The PDK used here is IHP SG13G2 with a modified .lib file: the timing, capacitance and power values were changed, while the .lef, .gds and wire RC files are unchanged. All results below are for the modified .lib, and differ from what the original PDK gives.

**src/rtl/uart_pkg.sv**
```systemverilog
// Shared types and constants for the UART transmit arbiter.
package uart_pkg;

    localparam int unsigned LCR_W      = 5;
    localparam int unsigned DEF_DATA_W = 8;

    typedef enum logic [1:0] {
        IDLE  = 2'd0,
        START = 2'd1,
        BUSY  = 2'd2,
        GAP   = 2'd3
    } arb_state_t;

endpackage

```
**src/rtl/uart_tx_arbiter_rr_picker.sv**
```systemverilog
// Combinational round-robin selector: first pending requester after last_grant, wrapping.
module rr_picker #(
    parameter  int unsigned NUM_REQ = 4,
    localparam int unsigned IDX_W   = $clog2(NUM_REQ)
) (
    input  logic [NUM_REQ-1:0] req,
    input  logic [IDX_W-1:0]   last_grant,
    output logic [IDX_W-1:0]   winner,
    output logic               any_req
);

    logic [IDX_W-1:0] idx;

    always_comb begin
        winner  = last_grant;
        any_req = 1'b0;
        idx     = '0;
        for (int unsigned i = 1; i <= NUM_REQ; i++) begin
            idx = IDX_W'((32'(last_grant) + i) % NUM_REQ);
            if (!any_req && req[idx]) begin
                winner  = idx;
                any_req = 1'b1;
            end
        end
    end

endmodule

```
**src/rtl/uart_tx_arbiter.sv**
```systemverilog
// Round-robin arbiter sharing one UART transmitter among NUM_REQ byte producers.
// Optional BUSY watchdog enabled by defining UART_ARB_TIMEOUT_EN.
module uart_tx_arbiter
    import uart_pkg::*;
#(
    parameter  int unsigned NUM_REQ        = 4,
    parameter  int unsigned DATA_W         = DEF_DATA_W,
    parameter  int unsigned GAP_CYCLES     = 0,
    parameter  int unsigned TIMEOUT_CYCLES = 65535,
    localparam int unsigned IDX_W          = $clog2(NUM_REQ)
) (
    input  logic                      clk,
    input  logic                      rst,
    input  logic [NUM_REQ-1:0]        req,
    input  logic [NUM_REQ*DATA_W-1:0] req_data,
    input  logic [NUM_REQ*LCR_W-1:0]  req_lcr,
    output logic [NUM_REQ-1:0]        ack,
    output logic [DATA_W-1:0]         tx_data,
    output logic [LCR_W-1:0]          tx_lcr,
    output logic                      tx_start,
    input  logic                      tx_active,
    input  logic                      tx_done,
    output logic [IDX_W-1:0]          grant_id,
    output logic                      busy,
    output logic                      timeout_flag
);

    localparam int unsigned CNT_W = 16;

    arb_state_t         state, state_next;
    logic [CNT_W-1:0]   cnt, cnt_next;
    logic [IDX_W-1:0]   last_grant, last_next, grant_next;
    logic [IDX_W-1:0]   winner;
    logic               any_req;
    logic [DATA_W-1:0]  data_next;
    logic [LCR_W-1:0]   lcr_next;
    logic [NUM_REQ-1:0] ack_next;
    logic               start_next;
    logic               tout_next;

    // Transmitter busy flag is informational only.
    logic unused_tx_active;
    assign unused_tx_active = tx_active;

    rr_picker #(.NUM_REQ(NUM_REQ)) u_picker (
        .req        (req),
        .last_grant (last_grant),
        .winner     (winner),
        .any_req    (any_req)
    );

    always_ff @(posedge clk or negedge rst) begin
        if (!rst) begin
            state        <= IDLE;
            cnt          <= '0;
            last_grant   <= IDX_W'(NUM_REQ - 1);
            grant_id     <= '0;
            tx_data      <= '0;
            tx_lcr       <= '0;
            ack          <= '0;
            tx_start     <= 1'b0;
            busy         <= 1'b0;
            timeout_flag <= 1'b0;
        end else begin
            state        <= state_next;
            cnt          <= cnt_next;
            last_grant   <= last_next;
            grant_id     <= grant_next;
            tx_data      <= data_next;
            tx_lcr       <= lcr_next;
            ack          <= ack_next;
            tx_start     <= start_next;
            busy         <= (state_next != IDLE);
            timeout_flag <= tout_next;
        end
    end

    // Next state plus next values of the registered outputs.
    always_comb begin
        state_next = state;
        cnt_next   = cnt;
        last_next  = last_grant;
        grant_next = grant_id;
        data_next  = tx_data;
        lcr_next   = tx_lcr;
        ack_next   = '0;
        start_next = 1'b0;
        tout_next  = 1'b0;
        case (state)
            IDLE: begin
                if (any_req) begin
                    state_next = START;
                    last_next  = winner;
                    grant_next = winner;
                    data_next  = req_data[32'(winner) * DATA_W +: DATA_W];
                    lcr_next   = req_lcr[32'(winner) * LCR_W +: LCR_W];
                    ack_next   = NUM_REQ'(1) << winner;
                    start_next = 1'b1;
                end
            end
            START: begin
                state_next = BUSY;
                cnt_next   = '0;
            end
            BUSY: begin
                if (tx_done) begin
                    state_next = (GAP_CYCLES != 0) ? GAP : IDLE;
                    cnt_next   = '0;
                end
`ifdef UART_ARB_TIMEOUT_EN
                else if (cnt == CNT_W'(TIMEOUT_CYCLES - 1)) begin
                    state_next = (GAP_CYCLES != 0) ? GAP : IDLE;
                    cnt_next   = '0;
                    tout_next  = 1'b1;
                end else begin
                    cnt_next = cnt + 1'b1;
                end
`endif
            end
            GAP: begin
                if (cnt == CNT_W'(GAP_CYCLES - 1)) begin
                    state_next = IDLE;
                end else begin
                    cnt_next = cnt + 1'b1;
                end
            end
            default: state_next = IDLE;
        endcase
    end

endmodule

```
**config.mk**
```make
export PLATFORM = ihp-sg13g2
export DESIGN_NAME = uart_tx_arbiter
export DESIGN_NICKNAME = d
export VERILOG_FILES = /design/src/rtl/uart_pkg.sv /design/src/rtl/uart_tx_arbiter_rr_picker.sv /design/src/rtl/uart_tx_arbiter.sv
export SDC_FILE = /design/constraint.sdc
export NUM_CORES = 1
export LEC_CHECK = 0
export ABC_AREA = 1
export BUFFER_PORTS_ARGS = -buffer_cell sg13g2_buf_2
export CAP_MARGIN = 20
export CORE_ASPECT_RATIO = 1.25
export CORE_MARGIN = 30
export CORE_UTILIZATION = 45
export CTS_CLUSTER_DIAMETER = 60
export CTS_CLUSTER_SIZE = 7
export DETAILED_ROUTE_END_ITERATION = 16
export LIB_FILES = /design/modified/sg13g2_stdcell_typ_1p20V_25C.lib
export PLACE_DENSITY = 0.72
export SLEW_MARGIN = 5
export SYNTH_ARGS = -nofsm -noshare
export SYNTH_HDL_FRONTEND = slang
export SYNTH_SLANG_ARGS = --single-unit
```
**constraint.sdc**
```tcl
create_clock -name clk -period 4.7 [get_ports clk]
set_clock_uncertainty 0.05 [all_clocks]
set_input_delay 0.47 -clock clk [delete_from_list [all_inputs] [get_ports clk]]
set_output_delay 0.47 -clock clk [all_outputs]
set_load 0.05 [all_outputs]
```
**ihp-sg13g2_excerpts/config.mk**
```make
# Excerpt of ihp-sg13g2/config.mk
# A value set with ?= is a default, which the design's own settings replace.
export DONT_USE_CELLS += \
sg13g2_lgcp_1 \
sg13g2_sighold \
sg13g2_slgcp_1 \
sg13g2_dfrbp_2
export MIN_ROUTING_LAYER    ?= Metal2
export MAX_ROUTING_LAYER    ?= Metal5
```
**ihp-sg13g2_excerpts/tech.lef**
```lef
# Excerpt of ihp-sg13g2/lef/sg13g2_tech.lef
LAYER Metal1
  TYPE ROUTING ;
  DIRECTION HORIZONTAL ;
  PITCH 0.42 ;
  WIDTH 0.16 ;
END Metal1
LAYER Metal2
  TYPE ROUTING ;
  DIRECTION VERTICAL ;
  PITCH 0.48 ;
  WIDTH 0.20 ;
END Metal2
LAYER Metal3
  TYPE ROUTING ;
  DIRECTION HORIZONTAL ;
  PITCH 0.42 ;
  WIDTH 0.20 ;
END Metal3
LAYER Metal4
  TYPE ROUTING ;
  DIRECTION VERTICAL ;
  PITCH 0.48 ;
  WIDTH 0.20 ;
END Metal4
LAYER Metal5
  TYPE ROUTING ;
  DIRECTION HORIZONTAL ;
  PITCH 0.42 ;
  WIDTH 0.20 ;
END Metal5
# Excerpt of ihp-sg13g2/lef/sg13g2_stdcell.lef
SITE CoreSite
  CLASS CORE ;
  SIZE 0.48 BY 3.78 ;
END CoreSite
```
**ihp-sg13g2_excerpts/setRC.tcl**
```tcl
# Excerpt of ihp-sg13g2/setRC.tcl
# kohm/um and pF/um, for estimates until the routed wires are extracted.
set_layer_rc -layer Metal2 -resistance 2.53519E-03 -capacitance 1.69121E-04
set_layer_rc -layer Metal3 -resistance 1.54329E-03 -capacitance 1.82832E-04
set_layer_rc -layer Metal4 -resistance 6.31424E-04 -capacitance 1.66454E-04
set_layer_rc -layer Metal5 -resistance 6.84051E-04 -capacitance 8.57431E-05
set_wire_rc -signal -resistance 2.07259E-03 -capacitance 1.73072E-04
set_wire_rc -clock -resistance 2.48603E-03 -capacitance 1.44812E-04
```
**ihp-sg13g2_excerpts/modified/cells.lib**
```liberty
/* modified .lib: these are not the original PDK's values */
/* An excerpt, not the whole library; the values are the modified ones that the flow read. Cells:
   for some kinds of gate, the type with the most instances after synthesis of the first run. It
   also covers part of the worst setup path after synthesis of the first run. Some of that path's
   arcs have their delay table, with only the index points near the path's slews and loads. Of an
   arc's conditions, only those that set its delay on the path are kept. Further tables are
   examples, with their first few index points only. Everything else is left out. */
/* /design/modified/sg13g2_stdcell_typ_1p20V_25C.lib (modified) */
library (sg13g2_stdcell_typ_1p20V_25C) {
  delay_model : table_lookup;
  capacitive_load_unit (1,pf);
  leakage_power_unit : "1pW";
  time_unit : "1ns";
  voltage_unit : "1V";
  input_threshold_pct_fall : 50;
  input_threshold_pct_rise : 50;
  nom_voltage : 1.2;
  output_threshold_pct_fall : 50;
  output_threshold_pct_rise : 50;
  slew_lower_threshold_pct_fall : 20;
  slew_lower_threshold_pct_rise : 20;
  slew_upper_threshold_pct_fall : 80;
  slew_upper_threshold_pct_rise : 80;
  power_lut_template (POWER_7x7ds1) {
    variable_1 : input_transition_time;
    variable_2 : total_output_net_capacitance;
  }
  lu_table_template (TIMING_DELAY_7x7ds1) {
    variable_1 : input_net_transition;
    variable_2 : total_output_net_capacitance;
  }
  power_lut_template (passive_POWER_7x1ds1) {
    variable_1 : input_transition_time;
  }
  cell (sg13g2_a21oi_1) {
    area : 9.072;
    cell_leakage_power : 100.74;
    pin (Y) {
      direction : "output";
      function : "!((A1*A2)+B1)";
      timing () {
        related_pin : "A1";
        timing_sense : negative_unate;
        timing_type : combinational;
        cell_rise (TIMING_DELAY_7x7ds1) {
          index_1 ("0.0186, 0.0966, 0.174");
          index_2 ("0.001, 0.0234");
          values ( \
            "0.0379973, 0.144749", \
            "0.0588447, 0.171041", \
            "0.0702566, 0.193146" \
          );
        }
      }
    }
    pin (A1) {
      direction : "input";
      capacitance : 0.00400851;
    }
    pin (A2) {
      direction : "input";
      capacitance : 0.00405582;
    }
    pin (B1) {
      direction : "input";
      capacitance : 0.00382813;
    }
  }
  cell (sg13g2_buf_1) {
    area : 7.2576;
    cell_leakage_power : 79.4282;
    pin (X) {
      direction : "output";
      function : "A";
    }
    pin (A) {
      direction : "input";
      capacitance : 0.00237656;
    }
  }
  cell (sg13g2_buf_2) {
    area : 9.072;
    pin (X) {
      direction : "output";
      function : "A";
      timing () {
        related_pin : "A";
        timing_sense : positive_unate;
        timing_type : combinational;
        cell_rise (TIMING_DELAY_7x7ds1) {
          index_1 ("0.174, 0.3294");
          index_2 ("0.001, 0.0468, 0.078");
          values ( \
            "0.15423, 0.249462, 0.306819", \
            "0.200158, 0.300929, 0.357352" \
          );
        }
      }
    }
    pin (A) {
      direction : "input";
      capacitance : 0.00275022;
    }
  }
  cell (sg13g2_dfrbpq_1) {
    area : 48.9888;
    cell_leakage_power : 520.726;
    pin (Q) {
      direction : "output";
      function : "IQ";
      timing () {
        related_pin : "CLK";
        timing_sense : non_unate;
        timing_type : rising_edge;
        cell_rise (TIMING_DELAY_7x7ds1) {
          index_1 ("0.0186, 0.0966, 0.174");
          index_2 ("0.001, 0.0234");
          values ( \
            "0.146933, 0.208263", \
            "0.18225, 0.24412", \
            "0.206379, 0.268135" \
          );
        }
      }
    }
    pin (CLK) {
      direction : "input";
      capacitance : 0.00268659;
      internal_power () {
        rise_power (passive_POWER_7x1ds1) {
          index_1 ("0.0186, 0.0966, 0.174");
          values ( \
            "0.0100526, 0.00970106, 0.00972508" \
          );
        }
      }
    }
    pin (D) {
      direction : "input";
      capacitance : 0.00137703;
    }
    pin (RESET_B) {
      direction : "input";
      capacitance : 0.00493406;
    }
    ff (IQ,IQN) {
      clear : "RESET_B'";
      clocked_on : "CLK";
      next_state : "D";
    }
  }
  cell (sg13g2_inv_1) {
    area : 5.4432;
    cell_leakage_power : 54.1828;
    pin (Y) {
      direction : "output";
      function : "!(A)";
      timing () {
        related_pin : "A";
        timing_sense : negative_unate;
        timing_type : combinational;
        cell_fall (TIMING_DELAY_7x7ds1) {
          index_1 ("0.0186, 0.0966, 0.174, 0.3294");
          index_2 ("0.001, 0.0234");
          values ( \
            "0.0206792, 0.0750341", \
            "0.0412716, 0.122564", \
            "0.0524231, 0.157971", \
            "0.0665268, 0.210954" \
          );
        }
      }
      internal_power () {
        related_pin : "A";
        rise_power (POWER_7x7ds1) {
          index_1 ("0.0186, 0.0966");
          index_2 ("0.001, 0.0234, 0.039");
          values ( \
            "0.00153355, 0.00197206, 0.00196603", \
            "0.0015331, 0.00172796, 0.00180539" \
          );
        }
      }
    }
    pin (A) {
      direction : "input";
      capacitance : 0.00410045;
    }
  }
  cell (sg13g2_nand2_1) {
    area : 7.2576;
    cell_leakage_power : 102.369;
    pin (Y) {
      direction : "output";
      function : "!(A*B)";
      timing () {
        related_pin : "A";
        timing_sense : negative_unate;
        timing_type : combinational;
        cell_fall (TIMING_DELAY_7x7ds1) {
          index_1 ("0.0186, 0.0966, 0.174");
          index_2 ("0.001, 0.0234");
          values ( \
            "0.0286418, 0.117935", \
            "0.0502846, 0.157319", \
            "0.0624841, 0.191138" \
          );
        }
      }
      internal_power () {
        related_pin : "B";
        rise_power (POWER_7x7ds1) {
          index_1 ("0.0186, 0.0966, 0.174");
          index_2 ("0.001, 0.0234, 0.039");
          values ( \
            "0.00147698, 0.00158869, 0.00157", \
            "0.00136147, 0.00148561, 0.00148955", \
            "0.00144956, 0.00143892, 0.00146702" \
          );
        }
      }
    }
    pin (A) {
      direction : "input";
      capacitance : 0.00277049;
    }
    pin (B) {
      direction : "input";
      capacitance : 0.002859;
    }
  }
  cell (sg13g2_nor2_1) {
    area : 7.2576;
    cell_leakage_power : 128.531;
    pin (Y) {
      direction : "output";
      function : "!(A+B)";
      timing () {
        related_pin : "A";
        timing_sense : negative_unate;
        timing_type : combinational;
        cell_rise (TIMING_DELAY_7x7ds1) {
          index_1 ("0.0186, 0.0966");
          index_2 ("0.001, 0.0234");
          values ( \
            "0.0574686, 0.236896", \
            "0.0898865, 0.279535" \
          );
        }
      }
    }
    pin (A) {
      direction : "input";
      capacitance : 0.00343597;
    }
    pin (B) {
      direction : "input";
      capacitance : 0.00329854;
    }
  }
  cell (sg13g2_o21ai_1) {
    area : 9.072;
    cell_leakage_power : 182.362;
    pin (Y) {
      direction : "output";
      function : "!((A1+A2)*B1)";
      timing () {
        related_pin : "B1";
        timing_sense : negative_unate;
        timing_type : combinational;
        when : "(!A1 * A2)";
        cell_rise (TIMING_DELAY_7x7ds1) {
          index_1 ("0.0186, 0.0966");
          index_2 ("0.001, 0.0234");
          values ( \
            "0.0233281, 0.0924381", \
            "0.0444929, 0.131058" \
          );
        }
      }
    }
    pin (A1) {
      direction : "input";
      capacitance : 0.00397843;
    }
    pin (A2) {
      direction : "input";
      capacitance : 0.00394191;
    }
    pin (B1) {
      direction : "input";
      capacitance : 0.00378736;
    }
  }
  cell (sg13g2_tielo) {
    area : 7.2576;
    cell_leakage_power : 78.6733;
    pin (L_LO) {
      direction : "output";
      function : "0";
    }
  }
  cell (sg13g2_xnor2_1) {
    area : 14.5152;
    cell_leakage_power : 185.029;
    pin (Y) {
      direction : "output";
      function : "!(A^B)";
      timing () {
        related_pin : "B";
        timing_sense : non_unate;
        timing_type : combinational;
        cell_rise (TIMING_DELAY_7x7ds1) {
          index_1 ("0.0186, 0.0966");
          index_2 ("0.001, 0.0234");
          values ( \
            "0.0575108, 0.219856", \
            "0.0920357, 0.263792" \
          );
        }
      }
    }
    pin (A) {
      direction : "input";
      capacitance : 0.00545314;
    }
    pin (B) {
      direction : "input";
      capacitance : 0.00493566;
    }
  }
}
```
The following results are with the modified .lib, not the original.
### Yosys cells after proc, flatten, opt, wreduce, memory -nomap -nowiden

Index checks and enable logic that the tools add are counted.

* output and inout port bits: 22
* logic and storage cells: 66
* flip-flop bits (word level): 41
* input port bits: 60

* mux-type cells: 27
* $add $sub $neg: 5
* magnitude comparators: 4
* $mul: 1
* equality and inequality tests: 6
* shift operators: 3
* reduce and logical (&&, ||, !) cells: 11

Operator list (count)
* $pmux W16 S3: 1
* $mux W16: 2
* $shiftx A32 B6 Y8: 1
* $shiftx A20 B6 Y5: 1
* $add A16 B1 Y16 const B: 1
* $eq A16 B16 Y1 const B: 1
* $mux W2: 7
* $lt A2 B3 Y1 const B: 4
* $mux W1: 10
* $bmux W1 S2: 4
* $mux W4: 2
* $pmux W2 S4: 1
* $mul A2 B3 Y5 const B: 1
* $add A2 B1 Y2 const B: 2
* $add A2 B2 Y2 const B: 2
* $eq A2 B2 Y1 const B: 2
* $ne A2 B2 Y1 const B: 2
* $shl A1 B2 Y4 const A: 1
* $logic_and A1 B1 Y1: 3
* $logic_not A1 Y1: 3
* $reduce_and A3 Y1: 1
* $reduce_bool A3 Y1: 1
* $eq A2 B1 Y1 const B: 1
* $logic_not A2 Y1: 1
* other kinds (2): 2

### Longest topological paths before layout

Gate-level depths: netlist of the first run.

* word-level depth: 16
* mapped depth: 17
* depth with buffers taken out: 16

### By module

From an unflattened synthesis of the first run, not the netlist that was laid out.

* cells, all modules: 294
* area total of the unflattened synthesis: 4169.4 um^2

Modules (own cells, without submodules)
* uart_tx_arbiter: area an instance 3748.5 um^2, seq. area each 2008.5 um^2, times used 1, cells each 251
* rr_picker: area an instance 420.9 um^2, seq. area each 0.0 um^2, times used 1, cells each 43

### Least setup slack after synthesis of the first run

Ideal clock, no wire load.

* kind: input -> register
* start point: in req[3]
* end point: reg tx_data[6]
* data required time: 4.533 ns
* library setup time: 0.117 ns
* stages: 14
* setup slack: 2.823 ns
* buffers on the path: 1
* data arrival time: 1.710 ns
* path through: inv_1 -> o21ai_1 -> nand2_1 -> o21ai_1 -> inv_1 -> a21oi_1 -> xnor2_1 -> inv_1 -> nor2_1 -> buf_2 -> nand2_1 -> nand3_1 -> inv_1 -> a22oi_1

* cells in the longest elaborated chain, start to end: 13
* elaborated cells between the ends (all ways): 24
* classes of those cells: shift (1); mux (16); reduce/logical (7)

Ends and longest elaborated chain
* start, declared: RTL line uart_tx_arbiter.sv:14 `input logic [NUM_REQ-1:0] req,`
* $bmux W1 S2: RTL line uart_tx_arbiter_rr_picker.sv:20 `if (!any_req && req[idx]) begin`
* $mux W1 (not written as such): RTL line uart_tx_arbiter_rr_picker.sv:20
* $mux W1: RTL line uart_tx_arbiter_rr_picker.sv:20
* $logic_not A1 Y1: RTL line uart_tx_arbiter_rr_picker.sv:20
* $logic_and A1 B1 Y1: RTL line uart_tx_arbiter_rr_picker.sv:20
* $mux W1: RTL line uart_tx_arbiter_rr_picker.sv:20
* $logic_not A1 Y1: RTL line uart_tx_arbiter_rr_picker.sv:20
* $logic_and A1 B1 Y1: RTL line uart_tx_arbiter_rr_picker.sv:20
* $mux W1: RTL line uart_tx_arbiter_rr_picker.sv:20
* $logic_not A1 Y1: RTL line uart_tx_arbiter_rr_picker.sv:20
* $logic_and A1 B1 Y1: RTL line uart_tx_arbiter_rr_picker.sv:20
* $mux W2 or $mux W1 (tied branches): RTL line uart_tx_arbiter_rr_picker.sv:20
* $shiftx A32 B6 Y8 or $reduce_and A2 Y1 (tied branches)
* end signal, assigned: RTL line uart_tx_arbiter.sv:69 `tx_data <= data_next;`
* end, declared: RTL line uart_tx_arbiter.sv:18 `output logic [DATA_W-1:0] tx_data,`

Several ways; a longest one is shown, not always the timed one. The select of a mux whose other input is x is not followed.
A chain may end at the register's enable or synchronous reset.

### Worst setup path after layout of the first run

* start point: reg last_grant[0]
* end point: reg tx_lcr[2]

* cells in the longest elaborated chain, start to end: 15
* elaborated cells between the ends (all ways): 29
* classes of those cells: add/sub (4); mul (1); shift (1); mux (16); reduce/logical (7)

Ends and longest elaborated chain
* start, declared: RTL line uart_tx_arbiter.sv:32 `logic [IDX_W-1:0] last_grant, last_next, grant_next;`
* start signal, assigned: RTL line uart_tx_arbiter.sv:56 `last_grant <= IDX_W'(NUM_REQ - 1);`
* start signal, assigned: RTL line uart_tx_arbiter.sv:67 `last_grant <= last_next;`
* $add A2 B1 Y2: RTL line uart_tx_arbiter_rr_picker.sv:19 `idx = IDX_W'((32'(last_grant) + i) % NUM_REQ);`
* $bmux W1 S2: RTL line uart_tx_arbiter_rr_picker.sv:20
* $mux W1 (not written as such): RTL line uart_tx_arbiter_rr_picker.sv:20
* $mux W1: RTL line uart_tx_arbiter_rr_picker.sv:20
* $logic_not A1 Y1: RTL line uart_tx_arbiter_rr_picker.sv:20
* $logic_and A1 B1 Y1: RTL line uart_tx_arbiter_rr_picker.sv:20
* $mux W1: RTL line uart_tx_arbiter_rr_picker.sv:20
* $logic_not A1 Y1: RTL line uart_tx_arbiter_rr_picker.sv:20
* $logic_and A1 B1 Y1: RTL line uart_tx_arbiter_rr_picker.sv:20
* $mux W1: RTL line uart_tx_arbiter_rr_picker.sv:20
* $logic_not A1 Y1: RTL line uart_tx_arbiter_rr_picker.sv:20
* $logic_and A1 B1 Y1: RTL line uart_tx_arbiter_rr_picker.sv:20
* $mux W2: RTL line uart_tx_arbiter_rr_picker.sv:20
* $mul A2 B3 Y5: RTL line uart_tx_arbiter.sv:96 `lcr_next = req_lcr[32'(winner) * LCR_W +: LCR_W];`
* $shiftx A20 B6 Y5: RTL line uart_tx_arbiter.sv:96
* end signal, assigned: RTL line uart_tx_arbiter.sv:70 `tx_lcr <= lcr_next;`
* end, declared: RTL line uart_tx_arbiter.sv:19 `output logic [LCR_W-1:0] tx_lcr,`

Several ways; a longest one is shown, not always the timed one. The select of a mux whose other input is x is not followed.

### The excerpt's cells in the synthesized netlist of the first run

Cells by type
* nand2_1: count 101, total area 733.0 um^2
* inv_1: count 42, total area 228.6 um^2
* dfrbpq_1: count 41, total area 2008.5 um^2
* o21ai_1: count 14, total area 127.0 um^2
* a21oi_1: count 13, total area 117.9 um^2
* buf_1: count 9, total area 65.3 um^2
* nor2_1: count 8, total area 58.1 um^2
* xnor2_1: count 2, total area 29.0 um^2
* buf_2: count 1, total area 9.1 um^2
* tielo: count 1, total area 7.3 um^2
* types not in the excerpt (8): count 75, total area 730.7 um^2
* all cells: count 307, total area 4114.6 um^2

### Slew, load and delay along the worst setup path after synthesis of the first run

Ideal clock, no wire load.

* kind: input -> register
* input arrival: 0.4700 ns

Arc by arc
* inv_1: arc A to Y, edges rise to fall, slew at the input 0.0000 ns, fanout 2, load capacitance 0.0074 pF, arc delay 0.0296 ns, output arrival 0.4996 ns
* o21ai_1: arc A2 to Y, edges fall to rise, slew at the input 0.0266 ns, fanout 2, load capacitance 0.0050 pF, arc delay 0.0797 ns, output arrival 0.5793 ns
* nand2_1: arc A to Y, edges rise to fall, slew at the input 0.0781 ns, fanout 2, load capacitance 0.0077 pF, arc delay 0.0759 ns, output arrival 0.6552 ns
* o21ai_1: arc B1 to Y, edges fall to rise, slew at the input 0.0616 ns, fanout 2, load capacitance 0.0083 pF, arc delay 0.0608 ns, output arrival 0.7160 ns
* inv_1: arc A to Y, edges rise to fall, slew at the input 0.1087 ns, fanout 2, load capacitance 0.0068 pF, arc delay 0.0649 ns, output arrival 0.7810 ns
* a21oi_1: arc A1 to Y, edges fall to rise, slew at the input 0.0454 ns, fanout 2, load capacitance 0.0079 pF, arc delay 0.0787 ns, output arrival 0.8596 ns
* xnor2_1: arc B to Y, edges rise to rise, slew at the input 0.0784 ns, fanout 4, load capacitance 0.0140 pF, arc delay 0.1821 ns, output arrival 1.0417 ns
* inv_1: arc A to Y, edges rise to fall, slew at the input 0.1841 ns, fanout 2, load capacitance 0.0062 pF, arc delay 0.0785 ns, output arrival 1.1202 ns
* nor2_1: arc A to Y, edges fall to rise, slew at the input 0.0565 ns, fanout 5, load capacitance 0.0140 pF, arc delay 0.1805 ns, output arrival 1.3007 ns
* buf_2: arc A to X, edges rise to rise, slew at the input 0.1886 ns, fanout 10, load capacitance 0.0351 pF, arc delay 0.2298 ns, output arrival 1.5305 ns
* nand2_1: arc A to Y, edges rise to fall, slew at the input 0.1109 ns, fanout 1, load capacitance 0.0027 pF, arc delay 0.0611 ns, output arrival 1.5916 ns
* nand3_1: arc A to Y, edges fall to rise, slew at the input 0.0431 ns, fanout 1, load capacitance 0.0042 pF, arc delay 0.0408 ns, output arrival 1.6324 ns
* inv_1: arc A to Y, edges rise to fall, slew at the input 0.0407 ns, fanout 1, load capacitance 0.0039 pF, arc delay 0.0346 ns, output arrival 1.6670 ns
* a22oi_1: arc B2 to Y, edges fall to rise, slew at the input 0.0239 ns, fanout 1, load capacitance 0.0014 pF, arc delay 0.0429 ns, output arrival 1.7099 ns

* data arrival time: 1.7099 ns
* data required time: 4.5328 ns
* setup slack: 2.8229 ns

The following results are with the modified .lib, not the original.
==> results.md, run 1 <==
* Core area at 0.008992 mm2
* Most common cell after layout, fill and taps aside: nand2_1
* Initial Util at 0.4576
* F_max at 438.0 MHz
* Cell Count, Final, Fillers Out at slightly above 400
* Vias post-DR at 2205
* I/O Buffers at 79
* GPL Wtd Cong at 0.5937
* Tapcells at 0
* Worst Path Arrival at 2.43 ns
* WL/cell at roughly 23 um
* Endpoint, Worst Hold: tx_data[0]
* CP Capture Type: register
* Die width at around 150 um
* Diode count at 0
* Relative slew slack at 0.8383
* PwrDens at approximately 300 mW/mm2
* Hold WC Path Type: reg -> reg
* Hold Path Cell Cnt at 2
* Outcome: finished clean
* R2r startpoint: last_grant[0]
* Final worst-path setup slack at around 2.4 ns
* Mapped Area at between 0.004 and 0.005 mm2
* Post-CTS Hold Buffers at 0
* Ys Warns at 1
* Path depth of the worst reg2reg path at 14
* Seq pwr share at 0.394
* Cell row count at 28
* Min-Delay Startpoint: tx_data[0]
* Grt ovf at 0
* Combinational power share at 0.506
* Vias in the first global route at 2281
* Unrepaired setup endpoints after global routing: false
* Synth top area share at 0.4881
* DR iter-0 viols at approximately 100
* GRT Util Overall at 0.05238
* Area grow syn2layout at 22.93%
* Placed insts at 393
* Required time of the critical path at 4.84 ns
* Mapped Nets at about 370
* Top cells by area, synth: dfrbpq_1 (49%), nand2_1 (18%), nand3_1 (6.4%), inv_1 (5.6%), nand2b_1 (3.5%)
* Sequential-to-total area share from yosys stat at 0.4881
* Post-Route Hold Slack at 0.2321 ns
* WS Path Type: reg -> reg
* First-pass GRT wire length at 14400 um
* Total die area at 0.02429 mm2
* R2R Setup Slk at 2.42 ns
* Crit start category: register
* Slew @ Worst Pin at just over 0.4 ns
* Highest ir drop seen on vdd at 3.712 mV
* Clock Sinks at 41
* TritonCTS buffer count at 9
* Synth Register Bits at 41
* Max Cap Violations at 0
* Final Util at 0.5626
* Die Ht at 166.9 um
* Most frequent cells in the layout: nand2_1 (101), buf_2 (86), inv_1 (42), dfrbpq_1 (41), nand3_1 (29)
* Clk buf depth at 2
* Setup slack at placement at 2.184 ns
* Critical R2R Capture: tx_lcr[2]
* Share of layout cells above drive strength 1 at 0.2494
* Max-fanout violation count at 0
* Drt pass-1 iters at 4
* HPWL after DPL at 7824 um
* CTS tree: built
* CTS clock-pin slew for the worst setup and hold paths at about 0.060 ns
* Post-Syn Instances at 307
* Clock network latency to the later pin of the worst-skew pair at 0.31 ns
* Final setup viols at 0
* Fin. Hold Viols at 0
* Leakage power total at 342.8 nW
* Setup TNS at 0 ns
* Largest net degree at the start of global routing at 9
* Initial antenna violation count at 0
* Count of final max-slew check failures at 0
* Vias per cell at 5.391
* # resized after CTS at 0
* CP Max Fanout at 8
* Net Sw Frac at 0.4459
* Clk pwr share at 0.101
* Tcrit/Tclk final at 0.4858
* Final nets at 464
* # Post-CTS Setup Buffers at 0
* Internal power at 0.8553 mW
* Io pins at 82
* Final period demand of the worst path at 2.283 ns
* Yosys top cell by area: dfrbpq_1
* Residual DRC at 0
* ANT nets after route at 0
* Yosys cell types at 18
* Routed Wire Length at 9308 um
* # fillers at 513
* Net switching power at 0.6886 mW
* H-tree levels at 3
* CTS root buf: buf_4
* Syn avg cell area at approximately 13 um2
[through the flow]
stage               total power, mW  instance area [um2]
global route                  1.678                 5059
CTS                           1.559                 5059
floorplan                     1.198                 4115
detailed placement            1.405                 4864
finish                        1.544                 5059
global placement              1.386                 4864
[flip-flops by register name, indices dropped and copies added, names as in the netlist]
signal	count
ack	4
busy	1
cnt	16
grant_id	2
last_grant	2
state	2
tx_data	8
tx_lcr	5
tx_start	1
[cells in the mapped netlist]
cell      instances
nand3_1          29
nand3b_1          1
o21ai_1          14
tielo             1
nand4_1           9
inv_2             5
a21oi_1          13
buf_8             1
buf_2             1
nand2_1         101
nand2b_1         16
dfrbpq_1         41
inv_1            42
xnor2_1           2
a22oi_1          12
nor2_1            8
nand2_2           2
buf_1             9
[power groups by stage]
| stage | registers [mW] | clock network [mW] | logic (mW) |
|---|---|---|---|
| floorplan | 0.731 | 0 | 0.467 |
| global placement | 0.612 | 0 | 0.774 |
| detailed placement | 0.614 | 0 | 0.792 |
| CTS | 0.609 | 0.159 | 0.790 |
| global route | 0.615 | 0.174 | 0.889 |
| finish | 0.608 | 0.155 | 0.781 |
[critical path: stages (launching register included)]
cell      delay [ns]
dfrbpq_1        0.22
inv_1           0.14
nand2_1         0.06
o21ai_1         0.07
o21ai_1         0.13
inv_1           0.07
a21oi_1         0.09
nand3b_1        0.09
nand3_1         0.07
buf_1           0.22
buf_1           0.27
buf_1           0.27
buf_1           0.27
a21oi_1         0.06
a22oi_1         0.08
[layout make-up]
type	count	area (um2)	share of cell area
clock buffer	16	194.1	0.03838
inverter	47	264.9	0.05237
multi-input combinational	207	1736	0.3433
sequential	41	2009	0.3971
tie	1	7.258	0.001435
timing repair buffer	97	847.3	0.1675
[how the worst max path moves through the flow]
stage,from,end,depth (start not counted)
3_5_place_dp,req[3],tx_lcr[2],15
5_1_grt,last_grant[0],tx_lcr[0],14
2_1_floorplan,req[3],tx_data[6],14
6_report,last_grant[0],tx_lcr[2],14
4_1_cts,last_grant[0],tx_lcr[2],14
3_3_place_gp,req[3],tx_lcr[2],15
[metal layers]
layer   vias up  track usage  wire (um)
Metal2      973       0.1167       4429
Metal4        0            0        128
Metal1     1204            -          -
Metal3       28      0.09489       4750
Metal5        -            0          0
[cell families (layout without fill, tap and decap cells)]
family	Yosys count	in the layout	share of synthesized area
AO/OA/AOI/OAI	39	39	0.09117
XOR/XNOR	2	2	0.007055
buffers and inverters	58	160	0.08819
flip-flops	41	41	0.4881
other	1	1	0.001764
AND/OR/NAND/NOR	166	166	0.3237
Power figures use the tool's default switching activity.
==> run 2: changes to the inputs <==
--- a/config.mk
+++ b/config.mk
@@ -5,7 +5,7 @@
 export SDC_FILE = /design/constraint.sdc
 export NUM_CORES = 1
 export LEC_CHECK = 0
-export ABC_AREA = 1
+export ABC_AREA = 0
 export BUFFER_PORTS_ARGS = -buffer_cell sg13g2_buf_2
 export CAP_MARGIN = 20
 export CORE_ASPECT_RATIO = 1.25
==> constraint.sdc (replaced) <==
create_clock -name clk -period 2.2 [get_ports clk]
set_clock_uncertainty 0.05 [all_clocks]
set_input_delay 0.22 -clock clk [delete_from_list [all_inputs] [get_ports clk]]
set_output_delay 0.22 -clock clk [all_outputs]
set_load 0.05 [all_outputs]
The following results are with the modified .lib, not the original.
==> results.md, run 2 <==
* Outcome: finished clean
* Initial Util at 0.4569
* WL/cell at 27.29 um
* CP Capture Type: register
* Count leader, synth: dfrbpq_1
* Grt ovf at 0
* I/O Buffers at 79
* Routed Wire Length at 10180 um
* Vias post-DR at approximately 2300
* Initial antenna violation count at 0
* GPL Wtd Cong at approximately 0.60
* Share of layout cells above drive strength 1 at 0.2842
* Core area at 0.009043 mm2
* Fin. Hold Viols at 0
* Biggest register: cnt
* Area of the multi-input gates at 0.001909 mm2
* Post-synth top cells: dfrbpq_1 (41), a22oi_1 (31), nor2b_1 (28)
* Internal power at 1.696 mW
* Final period demand of the worst path at roughly 1.8 ns
* Total die area at 0.02435 mm2
* Highest ir drop seen on vdd at 8.595 mV
* Largest register FFs at 16
* Registers with the most flip-flops: cnt: 16 flops, tx_data: 8 flops, tx_lcr: 5 flops
* Relative slew slack at 0.8011
* Register Area at roughly 0.0020 mm2
* CTS tree: built
* Clk buf depth at 2
* Unrepaired setup endpoints after global routing: false
* Hold WC Path Type: in -> reg
* CP peak stage delay at 0.46 ns
* Clock network latency to the later pin of the worst-skew pair at 0.32 ns
* Final setup viols at 0
* Mux cell area share after synthesis at 0.004393
* Synth top area share at 0.4863
* Simple-Gate Fraction of Synth Area at 0.2434
* Primary FF master, synth: dfrbpq_1
* CP Max Fanout at 6
* # Post-CTS Setup Buffers at 0
* Mapped Area at 0.004131 mm2
* Residual DRC at 0
* # fillers at 512
* Diode count at 0
* Top cells by area, synth: dfrbpq_1 (49%), a22oi_1 (8.1%), nor2b_1 (6.2%), a221oi_1 (4.6%), nor2_1 (4.4%)
* Cell area after layout at 0.005164 mm2
* Cell Count, Final, Fillers Out at 373
* Max Cap Violations at 0
* Yosys top cell by area: dfrbpq_1
* HPWL after DPL at 8433 um
* Post-Syn Instances at 265
* Combinational power share at 0.417
* Seq pwr share at 0.463
* Max-fanout violation count at 0
* Clock Sinks at 41
* Yosys cell types at 29
* Crit-path cells: nand3_1, or3_2, nor4_2, buf_1, nor3_1, a21o_1
* Mapped Nets at 325
* Clk pwr share at 0.120
* CTS clock-pin slew for the worst setup and hold paths at about 0.060 ns
* Vias in the first global route at 2285
* Most frequent cells in the layout: buf_2 (89), dfrbpq_1 (41), a22oi_1 (31), nor2b_1 (28), nor2_1 (25)
* Vias per cell at 6.040
* Placed insts at 357
* Final nets at about 430
* Min-Delay Startpoint: req_lcr[18]
* Tcrit/Tclk final at 0.7983
* Die Ht at 167.1 um
* Ys Warns at 1
* Crit path launch: cnt[12]
* Worst Path Arrival at 1.93 ns
* Post-synthesis compound-gate area fraction at 0.2141
* Net switching power at 1.087 mW
* CTS root buf: buf_4
* H-tree levels at 3
* F_max at about 570 MHz
* Post-CTS Hold Buffers at 0
* Leakage power total at 337.7 nW
* TritonCTS buffer count at 9
* XOR/XNOR share of the synthesized area at 0
* CP max-delay cell: nor4_2
* Required time of the critical path at 2.37 ns
* PwrDens at 539.0 mW/mm2
* Io pins at 82
* R2r startpoint: cnt[12]
* GRT Util Overall at 0.05623
* WS Path Type: reg -> reg
* Area grow syn2layout at 24.99%
* First-pass GRT wire length at 15210 um
* Setup TNS at 0 ns
* Sequential-to-total area share from yosys stat at 0.4863
* Slew @ Worst Pin at 0.4987 ns
* Cell row count at 28
* Largest family of logic cells by synthesized area: simple AND/OR/NAND/NOR gates
* Die width at ~150 um
* Largest net degree at the start of global routing at 9
* DR iter-0 viols at 125
* Net Sw Frac at 0.3907
* # resized after CTS at 0
* Syn avg cell area at 15.59 um2
* Most common cell after layout, fill and taps aside: buf_2
* Tapcells at 0
* Placement Cell Area at 0.004970 mm2
* Crit start category: register
* Synth Register Bits at 41
* ANT nets after route at 0
* Count of final max-slew check failures at 0
* Drt pass-1 iters at 4
==> run 2: changes by cell type in the layout (fill, tap and decap cells not counted), sizes merged, moves of 4 or more <==
cell | previous run | this run
a22oi | 12 | 31
a21oi | 13 | 19
and3 | 0 | 4
nor2b | 0 | 28
inv | 47 | 15
nor3 | 0 | 12
a221oi | 0 | 13
nor2 | 8 | 25
nand4 | 9 | 3
a21o | 0 | 4
nand2b | 16 | 6
buf | 113 | 124
nand3 | 29 | 10
nand2 | 103 | 9
==> run 2: layout make-up <==
class	instances	area share
sequential	41	0.3890
multi-input combinational	192	0.3696
timing repair buffer	108	0.1866
clock buffer	16	0.03760
inverter	15	0.01581
tie	1	0.001405
==> run 2: final timing paths <==
| kind | endpoint | cells past startpoint | slack, ns |
|---|---|---|---|
| worst max-delay path | cnt[0] | 6 | 0.44 |
| worst min-delay path | tx_lcr[3] | 3 | 0.07 |
| worst max register to register | cnt[0] | 6 | 0.44 |
| worst min register to register | grant_id[1] | 1 | 0.23 |
| max in group asynchronous | tx_data[1] | 3 | 1.36 |
| min in group asynchronous | tx_lcr[3] | 1 | 0.08 |
==> run 2: worst max-delay path, delay by kind of cell, from the launching register on <==
kind            cells  cell delay, ns
simple gates        4            1.02
buf+inv             1            0.28
flops               1            0.21
compound gates      1            0.09
==> run 2: logic make-up (layout without fill, tap and decap cells) <==
group,after synthesis,count (layout)
AOI/OAI and AO/OA,82,82
muxes,1,1
and+or+nand+nor,109,109
DFF,41,41
other,1,1
buffers and inverters,31,139
==> run 2: power groups by stage <==
stage | Clock, mW | Combinational, mW | Sequential (mW)
3_3_place_gp | 0 | 1.15 | 1.30
6_report | 0.334 | 1.16 | 1.29
5_1_grt | 0.378 | 1.26 | 1.30
3_5_place_dp | 0 | 1.17 | 1.30
4_1_cts | 0.344 | 1.16 | 1.29
2_1_floorplan | 0 | 0.558 | 1.54
==> run 2: layer usage <==
| metal | track usage | wire length, um | vias to the layer above |
|---|---|---|---|
| Metal1 | - | - | 1204 |
| Metal2 | 0.1354 | 5246 | 1021 |
| Metal3 | 0.09389 | 4799 | 28 |
| Metal4 | 0 | 133 | 0 |
| Metal5 | 0 | 0 | - |
==> run 2: through the flow <==
step / setup slack, ns / hold WS, ns / util / power (mW)
5_1_grt: 0.3520 / 0.04760 / 0.5710 / 2.946
4_1_cts: 0.4564 / 0.06182 / 0.5710 / 2.797
3_5_place_dp: 0.4305 / 0.2222 / 0.5496 / 2.466
6_report: 0.4437 / 0.06772 / 0.5710 / 2.783
2_1_floorplan: 0.6144 / 0.2054 / - / 2.100
3_3_place_gp: 0.4384 / 0.2197 / 0.5496 / 2.444
==> run 3: changes to the inputs <==
==> constraint.sdc (replaced) <==
create_clock -name clk -period 1.8 [get_ports clk]
set_clock_uncertainty 0.05 [all_clocks]
set_input_delay 0.18 -clock clk [delete_from_list [all_inputs] [get_ports clk]]
set_output_delay 0.18 -clock clk [all_outputs]
set_load 0.05 [all_outputs]
The following results are with the modified .lib, not the original.
==> results.md, run 3 (synthesized netlist as in run 2, its figures left out) <==
* Die Ht at 167.1 um
* Clk buf depth at 2
* Final nets at 433
* Net switching power at 1.332 mW
* Share of layout cells above drive strength 1 at 0.2831
* Clk pwr share at 0.119
* Cell Count, Final, Fillers Out at approximately 380
* Largest net degree at the start of global routing at 9
* Biggest register: cnt
* CP Capture Type: register
* Seq pwr share at 0.460
* Critical R2R Capture: cnt[1]
* Die width at 145.7 um
* Setup slack at placement at between 0.08 and 0.09 ns
* Vias in the first global route at approximately 2300
* Crit start category: register
* Placement Cell Area at roughly 0.0050 mm2
* Final Util at 0.5774
* WL/cell at ~27 um
* CTS clock-pin slew for the worst setup and hold paths at 0.06 ns
* CTS root buf: buf_4
* Initial Util at 0.4569
* Most common cell after layout, fill and taps aside: buf_2
* Final worst-path setup slack at 0.2024 ns
* # resized after CTS at 0
* I/O Buffers at 79
* Clock Sinks at between 40 and 50
* TritonCTS buffer count at 9
* Power Total at roughly 3.4 mW
* DR iter-0 viols at 172
* # fillers at 502
* F_max at 626.0 MHz
* Crit path launch: cnt[12]
* Core area at 0.009043 mm2
* CP Max Fanout at 8
* Fin. Hold Viols at 0
* Max Cap Violations at 0
* Combinational power share at 0.420
* Residual DRC at 0
* Outcome: finished clean
* R2R Setup Slk at 0.20 ns
* R2r startpoint: cnt[12]
* Final setup viols at 0
* Slew @ Worst Pin at ~0.5 ns
* Post-Route Hold Slack at 0.03880 ns
* CTS tree: built
* Clock network latency to the later pin of the worst-skew pair at roughly 0.31 ns
* # Post-CTS Setup Buffers at 0
* Initial antenna violation count at 0
* GPL Wtd Cong at 0.6038
* Drt pass-1 iters at 4
* H-tree levels at 3
* Diode count at 0
* Internal power at 2.088 mW
* Max-fanout violation count at 0
* Net Sw Frac at 0.3895
* Hold Path Cell Cnt at 3
* Worst Path Arrival at 1.73 ns
* Final period demand of the worst path at 1.598 ns
* Leakage power total at 337.1 nW
* Endpoint, Worst Hold: tx_data[0]
* Relative slew slack at 0.8048
* Area grow syn2layout at 26.39%
* Placed insts at 362
* Cell row count at 28
* HPWL after DPL at 8428 um
* ANT nets after route at 0
* Tcrit/Tclk final at 0.8875
* Tapcells at 0
* GRT Util Overall at 0.05575
* Io pins at 82
* Vias per cell at between 5 and 6
* PwrDens at 655.1 mW/mm2
* Required time of the critical path at 1.93 ns
* Unrepaired setup endpoints after global routing: false
* First-pass GRT wire length at 15310 um
* Path depth of the worst reg2reg path at 6
* Hold WC Path Type: in -> reg
* Setup TNS at 0 ns
* Routed Wire Length at 10210 um
* Largest register FFs at 16
* Grt ovf at 0
* WS Path Type: reg -> reg
* Highest ir drop seen on vdd at 7.012 mV
* Total die area at 0.02435 mm2
* Min-Delay Startpoint: req_data[24]
* Vias post-DR at 2224
* Count of final max-slew check failures at 0
* Most frequent cells in the layout: buf_2 (88), dfrbpq_1 (41), a22oi_1 (31), nor2b_1 (28), buf_1 (27)
* Cell area after layout at about 0.0052 mm2
* Post-CTS Hold Buffers at 0
* Registers with the most flip-flops: cnt: 16 flops, tx_data: 8 flops, tx_lcr: 5 flops
[run 3: how the worst max path moves through the flow]
stage          cells after the start         end  slack, ns
5_1_grt                            6      cnt[1]        0.1
3_5_place_dp                       7  tx_data[6]       0.08
4_1_cts                            6      cnt[1]       0.21
6_report                           6      cnt[1]       0.20
2_1_floorplan                      5      cnt[6]       0.21
3_3_place_gp                       7   tx_lcr[2]       0.16
[run 3: power by group through the flow]
| stage | clock network [mW] | registers, mW | logic (mW) |
|---|---|---|---|
| after floorplan | 0 | 1.88 | 0.682 |
| after global placement | 0 | 1.59 | 1.43 |
| after detailed placement | 0 | 1.59 | 1.45 |
| after CTS | 0.419 | 1.58 | 1.45 |
| after global routing | 0.456 | 1.60 | 1.55 |
| final | 0.408 | 1.58 | 1.44 |
[run 3: final cells by class]
class	instances	area (um2)	area share
Inverter	15	81.65	0.01564
Tie cell	1	7.258	0.001390
Timing Repair Buffer	113	1022	0.1956
Sequential cell	41	2009	0.3846
Multi-Input combinational cell	192	1909	0.3655
Clock buffer	16	194.1	0.03718
[run 3: layer usage]
layer	part of all wire	track usage	routed length, um
Metal5	0	0	0
Metal4	0.014	0	147
Metal3	0.47	0.09503	4826
Metal2	0.51	0.1318	5235
[run 3: worst max-delay path, stage by stage, from the launching register on]
cell	delay [ns]
dfrbpq_1	0.21
nand3_1	0.14
or3_2	0.33
nor4_2	0.28
buf_4	0.26
nor3_1	0.08
nor3_1	0.13
